## src/rtl/keypad_scanner.sv

```systemverilog
// 4x4 matrix keypad scanner: drives one column low at a time, synchronises the rows,
// classifies each full sweep and debounces it into one key event per physical press.
module keypad_scanner #(
  parameter int SCAN_DIV        = 1000,
  parameter int DEBOUNCE_SWEEPS = 4
) (
  input  logic       clk,
  input  logic       rstn,
  input  logic [3:0] row_n,
  output logic [3:0] col_n,
  output logic [3:0] key_value,
  output logic       key_valid,
  output logic       key_down
);

  localparam int DIV_W = $clog2(SCAN_DIV);
  localparam int CNT_W = $clog2(DEBOUNCE_SWEEPS + 1);

  localparam logic [DIV_W-1:0] DIV_LAST   = DIV_W'(SCAN_DIV - 1);
  localparam logic [DIV_W-1:0] DIV_ONE    = DIV_W'(1);
  localparam logic [CNT_W-1:0] CNT_TARGET = CNT_W'(DEBOUNCE_SWEEPS);
  localparam logic [CNT_W-1:0] CNT_ONE    = CNT_W'(1);

  localparam logic [1:0] ST_IDLE     = 2'd0;
  localparam logic [1:0] ST_DEBOUNCE = 2'd1;
  localparam logic [1:0] ST_PRESSED  = 2'd2;
  localparam logic [1:0] ST_RELEASE  = 2'd3;

  localparam logic [1:0] RES_NONE   = 2'd0;
  localparam logic [1:0] RES_SINGLE = 2'd1;
  localparam logic [1:0] RES_MULTI  = 2'd2;

  function automatic logic [3:0] key_code(input logic [1:0] r, input logic [1:0] c);
    logic [3:0] code;
    case ({r, c})
      4'h0: code = 4'd1;
      4'h1: code = 4'd2;
      4'h2: code = 4'd3;
      4'h3: code = 4'd10;
      4'h4: code = 4'd4;
      4'h5: code = 4'd5;
      4'h6: code = 4'd6;
      4'h7: code = 4'd11;
      4'h8: code = 4'd7;
      4'h9: code = 4'd8;
      4'hA: code = 4'd9;
      4'hB: code = 4'd12;
      4'hC: code = 4'd14;
      4'hD: code = 4'd0;
      4'hE: code = 4'd15;
      4'hF: code = 4'd13;
      default: code = 4'd0;
    endcase
    return code;
  endfunction

  logic [3:0]       row_meta_reg;
  logic [3:0]       row_sync_reg;
  logic [DIV_W-1:0] div_cnt_reg;
  logic [1:0]       col_idx_reg;
  logic [3:0]       col_n_reg;
  logic [1:0]       acc_cnt_reg;
  logic [3:0]       acc_code_reg;
  logic [1:0]       state_reg;
  logic [1:0]       state_next;
  logic [CNT_W-1:0] cnt_reg;
  logic [CNT_W-1:0] cnt_next;
  logic [3:0]       cand_reg;
  logic [3:0]       cand_next;
  logic [3:0]       key_value_reg;
  logic             key_valid_reg;
  logic             key_down_reg;

  logic             sample_tick;
  logic             sweep_done;
  logic [3:0]       hit;
  logic [3:0]       row_code [4];
  logic [2:0]       col_cnt;
  logic [3:0]       sel_code;
  logic [2:0]       total_cnt;
  logic [1:0]       sweep_cnt;
  logic [3:0]       sweep_code;
  logic [1:0]       sweep_res;
  logic             accept;
  logic             release_done;

  // Rows are asynchronous to clk; nothing downstream sees row_n directly.
  always_ff @(posedge clk or negedge rstn) begin
    if (!rstn) begin
      row_meta_reg <= 4'b1111;
      row_sync_reg <= 4'b1111;
    end else begin
      row_meta_reg <= row_n;
      row_sync_reg <= row_meta_reg;
    end
  end

  assign sample_tick = (div_cnt_reg == DIV_LAST);
  assign sweep_done  = sample_tick && (col_idx_reg == 2'd3);

  always_ff @(posedge clk or negedge rstn) begin
    if (!rstn) begin
      div_cnt_reg <= '0;
      col_idx_reg <= 2'd0;
      col_n_reg   <= 4'b1110;
    end else if (sample_tick) begin
      div_cnt_reg <= '0;
      col_idx_reg <= col_idx_reg + 2'd1;
      col_n_reg   <= {col_n_reg[2:0], col_n_reg[3]};
    end else begin
      div_cnt_reg <= div_cnt_reg + DIV_ONE;
    end
  end

  generate
    for (genvar gi = 0; gi < 4; gi++) begin : g_row
      assign hit[gi]      = ~row_sync_reg[gi];
      assign row_code[gi] = key_code(2'(gi), col_idx_reg);
    end
  endgenerate

  always_comb begin
    col_cnt  = 3'd0;
    sel_code = 4'd0;
    for (int r = 3; r >= 0; r--) begin
      col_cnt = col_cnt + {2'b00, hit[r]};
      if (hit[r]) sel_code = row_code[r];
    end
  end

  // Key count saturates at two: beyond "more than one" the exact number is irrelevant.
  always_comb begin
    total_cnt  = {1'b0, acc_cnt_reg} + col_cnt;
    sweep_cnt  = (total_cnt >= 3'd2) ? 2'd2 : total_cnt[1:0];
    sweep_code = (acc_cnt_reg == 2'd1) ? acc_code_reg : sel_code;
    case (sweep_cnt)
      2'd0:    sweep_res = RES_NONE;
      2'd1:    sweep_res = RES_SINGLE;
      default: sweep_res = RES_MULTI;
    endcase
  end

  always_ff @(posedge clk or negedge rstn) begin
    if (!rstn) begin
      acc_cnt_reg  <= 2'd0;
      acc_code_reg <= 4'd0;
    end else if (sweep_done) begin
      acc_cnt_reg  <= 2'd0;
      acc_code_reg <= 4'd0;
    end else if (sample_tick) begin
      acc_cnt_reg  <= sweep_cnt;
      acc_code_reg <= sweep_code;
    end
  end

  always_comb begin
    state_next   = state_reg;
    cnt_next     = cnt_reg;
    cand_next    = cand_reg;
    accept       = 1'b0;
    release_done = 1'b0;
    if (sweep_done) begin
      case (state_reg)
        ST_IDLE: begin
          if (sweep_res == RES_SINGLE) begin
            cand_next = sweep_code;
            cnt_next  = CNT_ONE;
            if (DEBOUNCE_SWEEPS == 1) accept = 1'b1;
            else state_next = ST_DEBOUNCE;
          end
        end
        ST_DEBOUNCE: begin
          if (sweep_res == RES_SINGLE) begin
            if (sweep_code == cand_reg) begin
              cnt_next = cnt_reg + CNT_ONE;
              if (cnt_reg + CNT_ONE == CNT_TARGET) accept = 1'b1;
            end else begin
              cand_next = sweep_code;
              cnt_next  = CNT_ONE;
            end
          end else begin
            state_next = ST_IDLE;
            cnt_next   = '0;
          end
        end
        ST_PRESSED: begin
          if (sweep_res == RES_NONE) begin
            if (DEBOUNCE_SWEEPS == 1) begin
              release_done = 1'b1;
              state_next   = ST_IDLE;
              cnt_next     = '0;
            end else begin
              state_next = ST_RELEASE;
              cnt_next   = CNT_ONE;
            end
          end
        end
        default: begin
          if (sweep_res == RES_NONE) begin
            if (cnt_reg + CNT_ONE == CNT_TARGET) begin
              release_done = 1'b1;
              state_next   = ST_IDLE;
              cnt_next     = '0;
            end else begin
              cnt_next = cnt_reg + CNT_ONE;
            end
          end else begin
            state_next = ST_PRESSED;
          end
        end
      endcase
      if (accept) begin
        state_next = ST_PRESSED;
        cnt_next   = '0;
      end
    end
  end

  // Accepts only happen on sweep boundaries, so key_valid can never fire twice in a row.
  always_ff @(posedge clk or negedge rstn) begin
    if (!rstn) begin
      state_reg     <= ST_IDLE;
      cnt_reg       <= '0;
      cand_reg      <= 4'd0;
      key_value_reg <= 4'd0;
      key_valid_reg <= 1'b0;
      key_down_reg  <= 1'b0;
    end else begin
      state_reg     <= state_next;
      cnt_reg       <= cnt_next;
      cand_reg      <= cand_next;
      key_valid_reg <= accept;
      if (accept) begin
        key_value_reg <= cand_next;
        key_down_reg  <= 1'b1;
      end else if (release_done) begin
        key_down_reg  <= 1'b0;
      end
    end
  end

  assign col_n     = col_n_reg;
  assign key_value = key_value_reg;
  assign key_valid = key_valid_reg;
  assign key_down  = key_down_reg;

endmodule

```

## config.mk

```make
export PLATFORM = ihp-sg13g2
export DESIGN_NAME = keypad_scanner
export DESIGN_NICKNAME = d
export VERILOG_FILES = /design/src/rtl/keypad_scanner.sv
export SDC_FILE = /design/constraint.sdc
export NUM_CORES = 1
export LEC_CHECK = 0
export ABC_AREA = 1
export BUFFER_PORTS_ARGS = -buffer_cell sg13g2_buf_4
export CORE_ASPECT_RATIO = 0.6
export CORE_MARGIN = 25
export CORE_UTILIZATION = 50
export DETAILED_ROUTE_END_ITERATION = 6
export HOLD_SLACK_MARGIN = 0.05
export PLACE_DENSITY = 0.82
export SYNTH_ARGS = -nofsm -noshare
export SYNTH_HDL_FRONTEND = slang
export SYNTH_SLANG_ARGS = --single-unit
export TNS_END_PERCENT = 10
```

## constraint.sdc

```tcl
create_clock -name clk -period 1.5 [get_ports clk]
set_input_delay 0 -clock clk [delete_from_list [all_inputs] [get_ports clk]]
set_output_delay 0 -clock clk [all_outputs]
set_load 0.005 [all_outputs]
```

==> results.py, run 1 <==
metrics = {
    "route": {
        "drtIter0Drc": 124,
        "vias": 1911,
        "drcViolationCount": 0,
        "drt.antenna.violating_nets": 0,
        "wl_per_cell_um": 20.1,
        "finalWirelength_mm": 6.79,
        "drtPass1Iterations": 4,
        "routed_via_density": 5.67,
    },
    "timing": {
        "fin_crit_ns": 1.46,
        "finalCritPeriodShare_pct": 97.1,
        "fin_skew_ns": 0.00657,
        "hold_violations": 0,
        "tightest_slew_ns": 0.227,
        "maxSlewViolCount": 0,
        "rsz0062_at_grt": "true",
        "max_slew_margin_pct": 91.0,
        "setup_violations": 0,
        "fanout_violations": 0,
        "hold_ws_ns": 0.193,
        "max_freq_ghz": 0.687,
    },
    "power_and_ir_drop": {
        "p_clk_share_pct": 21.9,
        "leakagePower_nw": 214,
        "p_sw_share_pct": 14.4,
        "p_int_mw": 1.88,
        "power_switching_uw": 315,
        "p_seq_share_pct": 73.7,
        "comb_power_share_pct": 4.4,
        "peakVddDrop_mv": 5.87,
        "p_per_area_nw_per_um2": 456,
    },
    "global_routing": {
        "grt_pass1_wl_mm": 10.7,
        "gr-total-overflow": 0,
        "antenna_found_initial": 0,
        "grt_usage_pct": 4.70,
        "grt_max_degree": 9,
        "grt_pass1_vias": 1941,
    },
    "logic_synthesis": {
        "yosysSeqAreaShare_pct": 54.3,
        "netlist_instances": 277,
        "synth.avg_cell_area_um2": 14.7,
        "synth_cell_type_count": 23,
        "synth_fp_nets": 283,
        "yosys_warnings": 1,
        "ys_ff_latch": 45,
        "syn_area_um2": 4060,
    },
    "worst_setup_path": {
        "worst_setup_path_end_kind": "register",
        "worstPathMaxFanout": 8,
        "crit_path_start_kind": "register",
        "critPathRequiredTime_ns": 1.61,
        "critPathBufInv": 3,
        "critical-path-top-delay-family": "simple AND/OR/NAND/NOR gates",
        "worst_path_largest_cell_delay_ns": 0.22,
        "path_cells": "xnor2_1, buf_1, o21ai_1, nor2_2, nand3_1, buf_4, nor2_2, nand4_1, buf_2, o21ai_1",
        "critical_path_class": "register to register",
        "slowest_stage": "dfrbpq_2",
        "worst_ep_arrival_time_ns": 1.56,
    },
    "floorplan": {
        "die_width_um": 166,
        "initial_utilization_pct": 51.6,
        "ios": 16,
        "coreArea_um2": 7870,
        "die-area_um2": 19900,
        "rows": 18,
        "die_h_um": 120,
        "nWellTaps": 0,
    },
    "placed_design": {
        "dp_hpwl_mm": 5.08,
        "place_congestion": 0.496,
        "portBuffers": 15,
    },
    "clock_tree": {
        "root_buffer": "buf_4",
        "clk_latency_ns": 0.23,
        "tritoncts": "done",
        "clock_path_buffers": 2,
        "clkTransAtPathRegs_ns": 0.05,
        "cts_buffers": 9,
        "cts.sinks": 45,
        "cts_max_level": 3,
    },
    "finish": {
        "layout-drive-gt1-share_pct": 17.2,
        "diodes": 0,
        "mostFrequentLayoutCells": "nand2_1, inv_1, dfrbpq_1",
        "fin_nets": 342,
        "fillers": 428,
        "largest_register_ff_count": 10,
        "area_growth_pct": 18.4,
        "post-route-util_pct": 61.1,
        "final_common_cell": "nand2_1",
    },
    "run": {
        "cap_violations": 0,
    },
    "outcome": {
        "status": "completed",
    },
    "worst_hold_path": {
        "worstHoldPathType": "register to register",
    },
}
==> cell families after synthesis <==
kind of cell,share of synthesized area (%)
buffers and inverters,6.61
AO/OA/AOI/OAI,9.29
AND/OR/NAND/NOR,25.9
flip-flops,54.3
XOR/XNOR,3.93
==> synth_stat cells <==
cell       n  area (um2)
nand2_1   76         552
dfrbpq_1  45        2200
inv_1     44         240
nor2_1    26         189
o21ai_1   25         227
a21oi_1   14         127
nand3_1   10        90.7
xnor2_1   10         145
nor3_1     7        63.5
nor2b_1    4        36.3
nand4_1    2        21.8
nor2_2     2        21.8
nor3_2     2        32.7
a21o_1     1        12.7
a22oi_1    1        10.8
buf_1      1        7.26
buf_4      1        14.5
inv_2      1        7.26
nand2_2    1        10.9
nand2b_1   1        9.07
nand3b_1   1        12.7
nor2b_2    1        12.7
xor2_1     1        14.5
==> power groups by stage <==
stage          clock, mW  combinational (mW)  sequential [mW]
6_report           0.481              0.0967             1.62
5_1_grt            0.550               0.106             1.61
4_1_cts            0.500              0.0827             1.61
3_5_place_dp           0              0.0739             1.63
3_3_place_gp           0              0.0720             1.63
2_1_floorplan          0              0.0374             1.63
==> path summary, 6_finish.rpt <==
kind	to	slack (ns)	start	cells after the start
max	key_value[0]$_DFFE_PN0P_	0.04	acc_cnt_reg[0]$_DFFE_PN0P_	10
min	row_sync_reg[2]$_DFF_PN1_	0.19	row_meta_reg[2]$_DFF_PN1_	0
max reg2reg	key_value[0]$_DFFE_PN0P_	0.04	acc_cnt_reg[0]$_DFFE_PN0P_	10
min reg2reg	row_sync_reg[2]$_DFF_PN1_	0.19	row_meta_reg[2]$_DFF_PN1_	0
max in group asynchronous	cnt_reg[2]$_DFFE_PN0P_	0.65	rstn	4
min in group asynchronous	key_value[2]$_DFFE_PN0P_	0.34	rstn	2
==> layer usage <==
layer	GRT usage (%)	vias up	wire, um
Metal5	0	-	0
Metal4	0	0	69
Metal3	8.90	24	3460
Metal2	9.98	862	3260
Metal1	-	1025	-
==> through the flow <==
| stage | setup WS, ns | instance area [um2] | total power, mW | setup TNS (ns) | cells |
|---|---|---|---|---|---|
| floorplan | 0.200 | 4060 | 1.67 | 0 | 277 |
| global placement | -0.0291 | 4410 | 1.71 | -0.0291 | 310 |
| detailed placement | -0.0517 | 4410 | 1.71 | -0.151 | 310 |
| CTS | 0.00608 | 4660 | 2.20 | 0 | 328 |
| global route | -0.104 | 4810 | 2.27 | -0.775 | 337 |
| finish | 0.0439 | 4810 | 2.19 | 0 | 337 |
==> final cells by class <==
| class | count | area [um2] | share of cell area, % |
|---|---|---|---|
| flip-flops and latches | 45 | 2210 | 46.0 |
| clock inverters | 3 | 16.3 | 0.339 |
| inverters | 45 | 258 | 5.36 |
| multi-input cells | 185 | 1640 | 34.1 |
| repair buffers | 50 | 552 | 11.5 |
| clock buffers | 9 | 131 | 2.72 |
==> repair_timing <==
| item | 4_1_cts | 5_1_grt |
|---|---|---|
| setup endpoints to repair | 7 | 15 |
| hold buffers | 5 | 0 |
| hold endpoints to repair | 8 | 0 |
| gates resized for setup | 3 | 21 |
| setup buffers | 1 | 9 |
| pin swaps | 1 | 13 |
Power figures use the tool's default switching activity.
==> run 2, diff against run 1 <==
==> constraint.sdc (replaced) <==
create_clock -name clk -period 1.87 [get_ports clk]
set_input_delay 0 -clock clk [delete_from_list [all_inputs] [get_ports clk]]
set_output_delay 0 -clock clk [all_outputs]
set_load 0.005 [all_outputs]
==> run 2 against run 1 <==
Largest cell class unchanged; first-iteration DRC count decreased by 27%; via count decreased by 5.1%; sequential share of layout area increased by 2.3 points; cell area decreased by 5.0%; sequential cell count unchanged; core utilization decreased by 3.0 points; critical path depth decreased by 1.
==> results.py, run 2 (synthesis results as in run 1) <==
metrics = {
    "global_routing": {
        "antenna_found_initial": 0,
        "grt_usage_pct": 4.83,
        "grt_pass1_vias": 1916,
        "gr-total-overflow": 0,
        "grt_pass1_wl_mm": 11.1,
        "grt_max_degree": 9,
    },
    "timing": {
        "fin_skew_ns": 0.00625,
        "max_slew_margin_pct": 88.0,
        "maxSlewViolCount": 0,
        "rsz0062_at_grt": "false",
        "max_freq_ghz": 0.612,
        "timing.final.ws_setup_ns": 0.236,
        "tightest_slew_ns": 0.301,
        "fanout_violations": 0,
        "hold_violations": 0,
        "fin_crit_ns": 1.63,
        "tns_ns": 0,
        "finalCritPeriodShare_pct": 87.4,
        "setup_violations": 0,
    },
    "floorplan": {
        "die_h_um": 120,
        "rows": 18,
        "initial_utilization_pct": 51.6,
        "nWellTaps": 0,
        "coreArea_um2": 7870,
        "die_width_um": 166,
        "die-area_um2": 19900,
        "ios": 16,
    },
    "clock_tree": {
        "tritoncts": "done",
        "cts.sinks": 45,
        "root_buffer": "buf_4",
        "clkTransAtPathRegs_ns": 0.05,
        "cts_max_level": 3,
        "clk_latency_ns": 0.23,
        "cts_buffers": 9,
        "clock_path_buffers": 2,
    },
    "route": {
        "vias": 1814,
        "routed_via_density": 5.70,
        "drcViolationCount": 0,
        "drtIter0Drc": 91,
        "wl_per_cell_um": 20.3,
        "drt.antenna.violating_nets": 0,
        "drtPass1Iterations": 4,
        "finalWirelength_mm": 6.47,
    },
    "placed_design": {
        "post-place-ws_ns": 0.208,
        "portBuffers": 15,
        "place_congestion": 0.488,
        "post_dp_cell_area_um2": 4340,
        "dp_hpwl_mm": 5.09,
    },
    "worst_setup_path": {
        "critPathRequiredTime_ns": 1.97,
        "reg2reg_depth": 9,
        "worst_setup_path_end_kind": "register",
        "regToRegSetupSlack_ns": 0.24,
        "worst_ep_arrival_time_ns": 1.73,
        "timing.rr.start": "acc_cnt_reg[0]$_DFFE_PN0P_",
        "r2r_end": "key_value[2]$_DFFE_PN0P_",
        "worstPathMaxFanout": 8,
        "crit_path_start_kind": "register",
        "critical_path_class": "register to register",
    },
    "power_and_ir_drop": {
        "total_power_mw": 1.75,
        "p_per_area_nw_per_um2": 384,
        "peakVddDrop_mv": 4.21,
        "leakagePower_nw": 227,
    },
    "finish": {
        "fillers": 423,
        "multi_input_area_um2": 1590,
        "fin_nets": 323,
        "final_common_cell": "nand2_1",
        "layout-drive-gt1-share_pct": 10.4,
        "diodes": 0,
        "seqCellArea_um2": 2210,
        "area_growth_pct": 12.5,
        "mostFrequentLayoutCells": "nand2_1, inv_1, dfrbpq_1",
        "final_area_um2": 4570,
        "largest_register_ff_count": 10,
    },
    "worst_hold_path": {
        "worstHoldPathType": "register to register",
        "hold_end": "row_sync_reg[3]$_DFF_PN1_",
        "holdCritStartpoint": "row_meta_reg[3]$_DFF_PN1_",
        "min_path_cells": 0,
    },
    "outcome": {
        "status": "completed",
    },
    "run": {
        "cap_violations": 0,
    },
}
run 2: critical path, cell delays in order (launching register included):
cell and delay, ns:
dfrbpq_1 0.24, xnor2_1 0.14, xnor2_1 0.16, nand2_1 0.07
nand2_1 0.06, nand3_1 0.22, nor2_2 0.18, nand4_1 0.17
buf_2 0.15, o21ai_1 0.11
run 2: area by class of cell:
class | count | area share, %
clock buffer | 9 | 2.86
clock inverter | 3 | 0.357
inverter | 45 | 5.40
multi-input combinational | 185 | 34.8
sequential | 45 | 48.3
timing repair buffer | 31 | 8.34
run 2: metrics by stage:
| step | hold WS, ns | util [%] | instances |
|---|---|---|---|
| after CTS | 0.203 | 58.0 | 318 |
| after global routing | 0.201 | 58.1 | 318 |
| after detailed placement | 0.124 | 55.1 | 301 |
| final | 0.198 | 58.1 | 318 |
| after floorplan | 0.0508 | - | 277 |
| after global placement | 0.121 | 55.1 | 301 |
run 2: report_power, final:
| group | internal, mW | total, mW | switching, mW |
|---|---|---|---|
| registers | 1.29 | 1.30 | 0.00400 |
| clock network | 0.182 | 0.393 | 0.211 |
| logic | 0.0252 | 0.0648 | 0.0396 |
run 2: worst max path at each step:
stage,from,endpoint,slack (ns),depth (start not counted)
floorplan,row_sync_reg[0]$_DFF_PN1_,key_value[0]$_DFFE_PN0P_,0.57,9
global placement,col_idx_reg[0]$_DFFE_PN0P_,key_value[1]$_DFFE_PN0P_,0.29,13
detailed placement,col_idx_reg[0]$_DFFE_PN0P_,key_value[2]$_DFFE_PN0P_,0.21,13
CTS,col_idx_reg[0]$_DFFE_PN0P_,key_value[2]$_DFFE_PN0P_,0.19,13
global route,col_idx_reg[0]$_DFFE_PN0P_,key_value[2]$_DFFE_PN0P_,0.05,13
finish,acc_cnt_reg[0]$_DFFE_PN0P_,key_value[2]$_DFFE_PN0P_,0.24,9
run 2: layer usage:
layer / wire length, um / part of all wire (%) / global-route usage [%]
Metal3: 3250 / 50 / 8.27
Metal2: 3090 / 48 / 11.4
Metal4: 126 / 1.9 / 0
Metal5: 0 / 0 / 0
run 2: timing repair:
item,4_1_cts,5_1_grt
setup buffers,0,0
endpoints found under the setup margin,0,4
hold endpoints to repair,5,0
resized for setup,0,2
hold buffers,5,0
==> run 3, diff against run 2 <==
--- a/config.mk
+++ b/config.mk
@@ -5,11 +5,12 @@
 export SDC_FILE = /design/constraint.sdc
 export NUM_CORES = 1
 export LEC_CHECK = 0
-export ABC_AREA = 1
+export ABC_AREA = 0
 export BUFFER_PORTS_ARGS = -buffer_cell sg13g2_buf_4
 export CORE_ASPECT_RATIO = 0.6
 export CORE_MARGIN = 25
 export CORE_UTILIZATION = 50
+export CTS_CLUSTER_DIAMETER = 150
 export DETAILED_ROUTE_END_ITERATION = 6
 export HOLD_SLACK_MARGIN = 0.05
 export PLACE_DENSITY = 0.82
==> run 3 against run 2 <==
Synthesized cell count shrank 13%; die area up 1.3%; cell count fell by 11%; core utilization down 0.23 points; first-iteration DRC count shrank 5.5%; cell area is 0.44% higher; via count fell by 3.4%; critical path type unchanged.
==> results.py, run 3 <==
metrics = {
    "outcome": {
        "status": "completed",
    },
    "floorplan": {
        "rows": 18,
        "nWellTaps": 0,
        "die-area_um2": 20200,
        "coreArea_um2": 7940,
        "die_h_um": 121,
        "ios": 16,
        "die_width_um": 168,
        "initial_utilization_pct": 52.2,
    },
    "logic_synthesis": {
        "synth_fp_nets": 248,
        "synth_top_area_cell": "dfrbpq_1",
        "netlist_instances": 242,
        "synth_most_common_cell": "dfrbpq_1",
        "ys.flop_type": "dfrbpq_1",
        "synth_cell_type_count": 31,
        "synth_top_area_share_pct": 53.2,
        "synth.avg_cell_area_um2": 17.1,
        "syn_area_um2": 4140,
        "yosys-top-cells-area": "dfrbpq_1, o21ai_1, nand2_1",
        "ys_top_cells_by_count": "dfrbpq_1, nand2_1, o21ai_1, nor2_1, inv_1",
        "ys_ff_latch": 45,
        "yosysSeqAreaShare_pct": 53.2,
        "yosys_warnings": 1,
    },
    "clock_tree": {
        "cts_max_level": 3,
        "root_buffer": "buf_4",
        "clk_latency_ns": 0.23,
        "cts.sinks": 45,
        "clkTransAtPathRegs_ns": 0.05,
        "cts_setup_buffers": 0,
        "cts_buffers": 9,
        "tritoncts": "done",
        "clock_path_buffers": 2,
    },
    "finish": {
        "diodes": 0,
        "mostFrequentLayoutCells": "dfrbpq_1, nand2_1, buf_4",
        "layout-drive-gt1-share_pct": 9.54,
        "final_common_cell": "dfrbpq_1",
        "area_growth_pct": 10.8,
        "largest_register_ff_count": 10,
        "fin_nets": 288,
    },
    "timing": {
        "setup_violations": 0,
        "hold_ws_ns": 0.196,
        "max_freq_ghz": 0.602,
        "fanout_violations": 0,
        "hold_violations": 0,
        "fin_skew_ns": 0.00556,
        "tightest_slew_ns": 0.320,
        "rsz0062_at_grt": "false",
        "tns_ns": 0,
        "maxSlewViolCount": 0,
        "finalCritPeriodShare_pct": 88.8,
        "max_slew_margin_pct": 87.3,
        "fin_crit_ns": 1.66,
    },
    "route": {
        "routed_via_density": 6.19,
        "drcViolationCount": 0,
        "wl_per_cell_um": 23.4,
        "drtIter0Drc": 86,
        "drt.antenna.violating_nets": 0,
        "vias": 1752,
        "finalWirelength_mm": 6.63,
        "drtPass1Iterations": 4,
    },
    "worst_setup_path": {
        "slowest_stage": "dfrbpq_1",
        "reg2reg_depth": 9,
        "critical_path_class": "register to register",
        "timing.rr.start": "acc_cnt_reg[0]$_DFFE_PN0P_",
        "path_cells": "nor2b_2, buf_1, nor3_1, a221oi_1, xnor2_1, nor4_2, nand4_1, buf_1, mux2_1",
        "worstPathMaxFanout": 8,
        "worst_setup_path_end_kind": "register",
        "crit_start": "acc_cnt_reg[0]$_DFFE_PN0P_",
        "worst_path_largest_cell_delay_ns": 0.27,
        "crit_path_start_kind": "register",
        "critPathRequiredTime_ns": 1.98,
        "worst_ep_arrival_time_ns": 1.77,
        "cp_common_cell": "buf_1",
    },
    "power_and_ir_drop": {
        "total_power_mw": 1.75,
        "peakVddDrop_mv": 2.43,
        "leakagePower_nw": 231,
        "p_per_area_nw_per_um2": 381,
    },
    "global_routing": {
        "grt_pass1_wl_mm": 10.9,
        "antenna_found_initial": 0,
        "gr-total-overflow": 0,
        "grt_max_degree": 9,
        "grt_pass1_vias": 1843,
        "grt_usage_pct": 4.79,
    },
    "placed_design": {
        "dp_hpwl_mm": 5.10,
        "portBuffers": 15,
        "place_congestion": 0.479,
    },
    "worst_hold_path": {
        "min_path_cells": 0,
        "worstHoldPathType": "register to register",
        "holdCritStartpoint": "row_meta_reg[1]$_DFF_PN1_",
    },
    "run": {
        "cap_violations": 0,
    },
}
[run 3: cell types whose count changed in the layout (fill, tap and decap cells not counted), sizes merged, moves of 5 or more]
| cell | delta |
|---|---|
| nand2 | -49 |
| and2 | +5 |
| xor2 | +5 |
| inv | -28 |
| a221oi | +5 |
| nand2b | +10 |
| nor2 | -6 |
| mux2 | +5 |
| buf | +9 |
[run 3: critical path, delay by kind of cell (launching register included)]
kind | cells | cell delay (ns)
AOI/OAI and AO/OA | 1 | 0.13
xor gates and xnor gates | 1 | 0.12
buffers and inverters | 2 | 0.33
DFF | 1 | 0.27
muxes | 1 | 0.16
and+or+nand+nor | 4 | 0.55
[run 3: report_power, final]
part / total, mW / internal [mW] / switching, mW
clock: 0.386 / 0.182 / 0.204
sequential: 1.30 / 1.29 / 0.00489
combinational: 0.0652 / 0.0279 / 0.0373
total: 1.75 / 1.50 / 0.246
[run 3: logic make-up (layout without fill, tap and decap cells)]
group,Yosys count,in the layout,share of synthesized area [%]
xor gates and xnor gates,16,16,5.60
muxes,5,5,2.19
AOI/OAI and AO/OA,44,44,10.6
buffers and inverters,28,69,5.82
and+or+nand+nor,104,104,22.5
DFF,45,45,53.2
[run 3: worst paths after layout]
path / slack [ns] / end
setup reg to reg: 0.21 / key_value[1]$_DFFE_PN0P_
min in group asynchronous: 0.35 / acc_code_reg[1]$_DFFE_PN0P_
hold / removal: 0.20 / row_sync_reg[1]$_DFF_PN1_
setup / recovery: 0.21 / key_value[1]$_DFFE_PN0P_
hold reg to reg: 0.20 / row_sync_reg[1]$_DFF_PN1_
max in group asynchronous: 1.00 / key_down$_DFFE_PN0P_
[run 3: cell type report]
class	instances	area, um2
clock buffer	9	131
clock inverter	3	16.3
fill	436	3350
inverter	17	92.5
multi-input combinational	169	1700
sequential	45	2200
timing repair buffer	40	445
[run 3: metrics by stage]
| step | instance area (um2) | utilization [%] | worst slack (ns) | cells |
|---|---|---|---|---|
| floorplan | 4140 | - | 0.376 | 242 |
| global placement | 4360 | 54.9 | 0.286 | 266 |
| detailed placement | 4360 | 54.9 | 0.159 | 266 |
| CTS | 4590 | 57.8 | 0.145 | 283 |
| global route | 4590 | 57.8 | 0.0106 | 283 |
| finish | 4590 | 57.8 | 0.209 | 283 |
[run 3: routing by layer]
| metal | vias to the layer above | track usage [%] | routed length, um |
|---|---|---|---|
| Metal1 | 931 | - | - |
| Metal3 | 50 | 8.39 | 3210 |
| Metal5 | - | 0 | 34 |
| Metal2 | 769 | 11.1 | 3130 |
| Metal4 | 2 | 0 | 260 |
[run 3: what timing repair did]
item,in CTS,in global routing
hold endpoints to repair,8,0
hold buffers,5,0
endpoints found under the setup margin,0,4
gates resized for setup,0,1
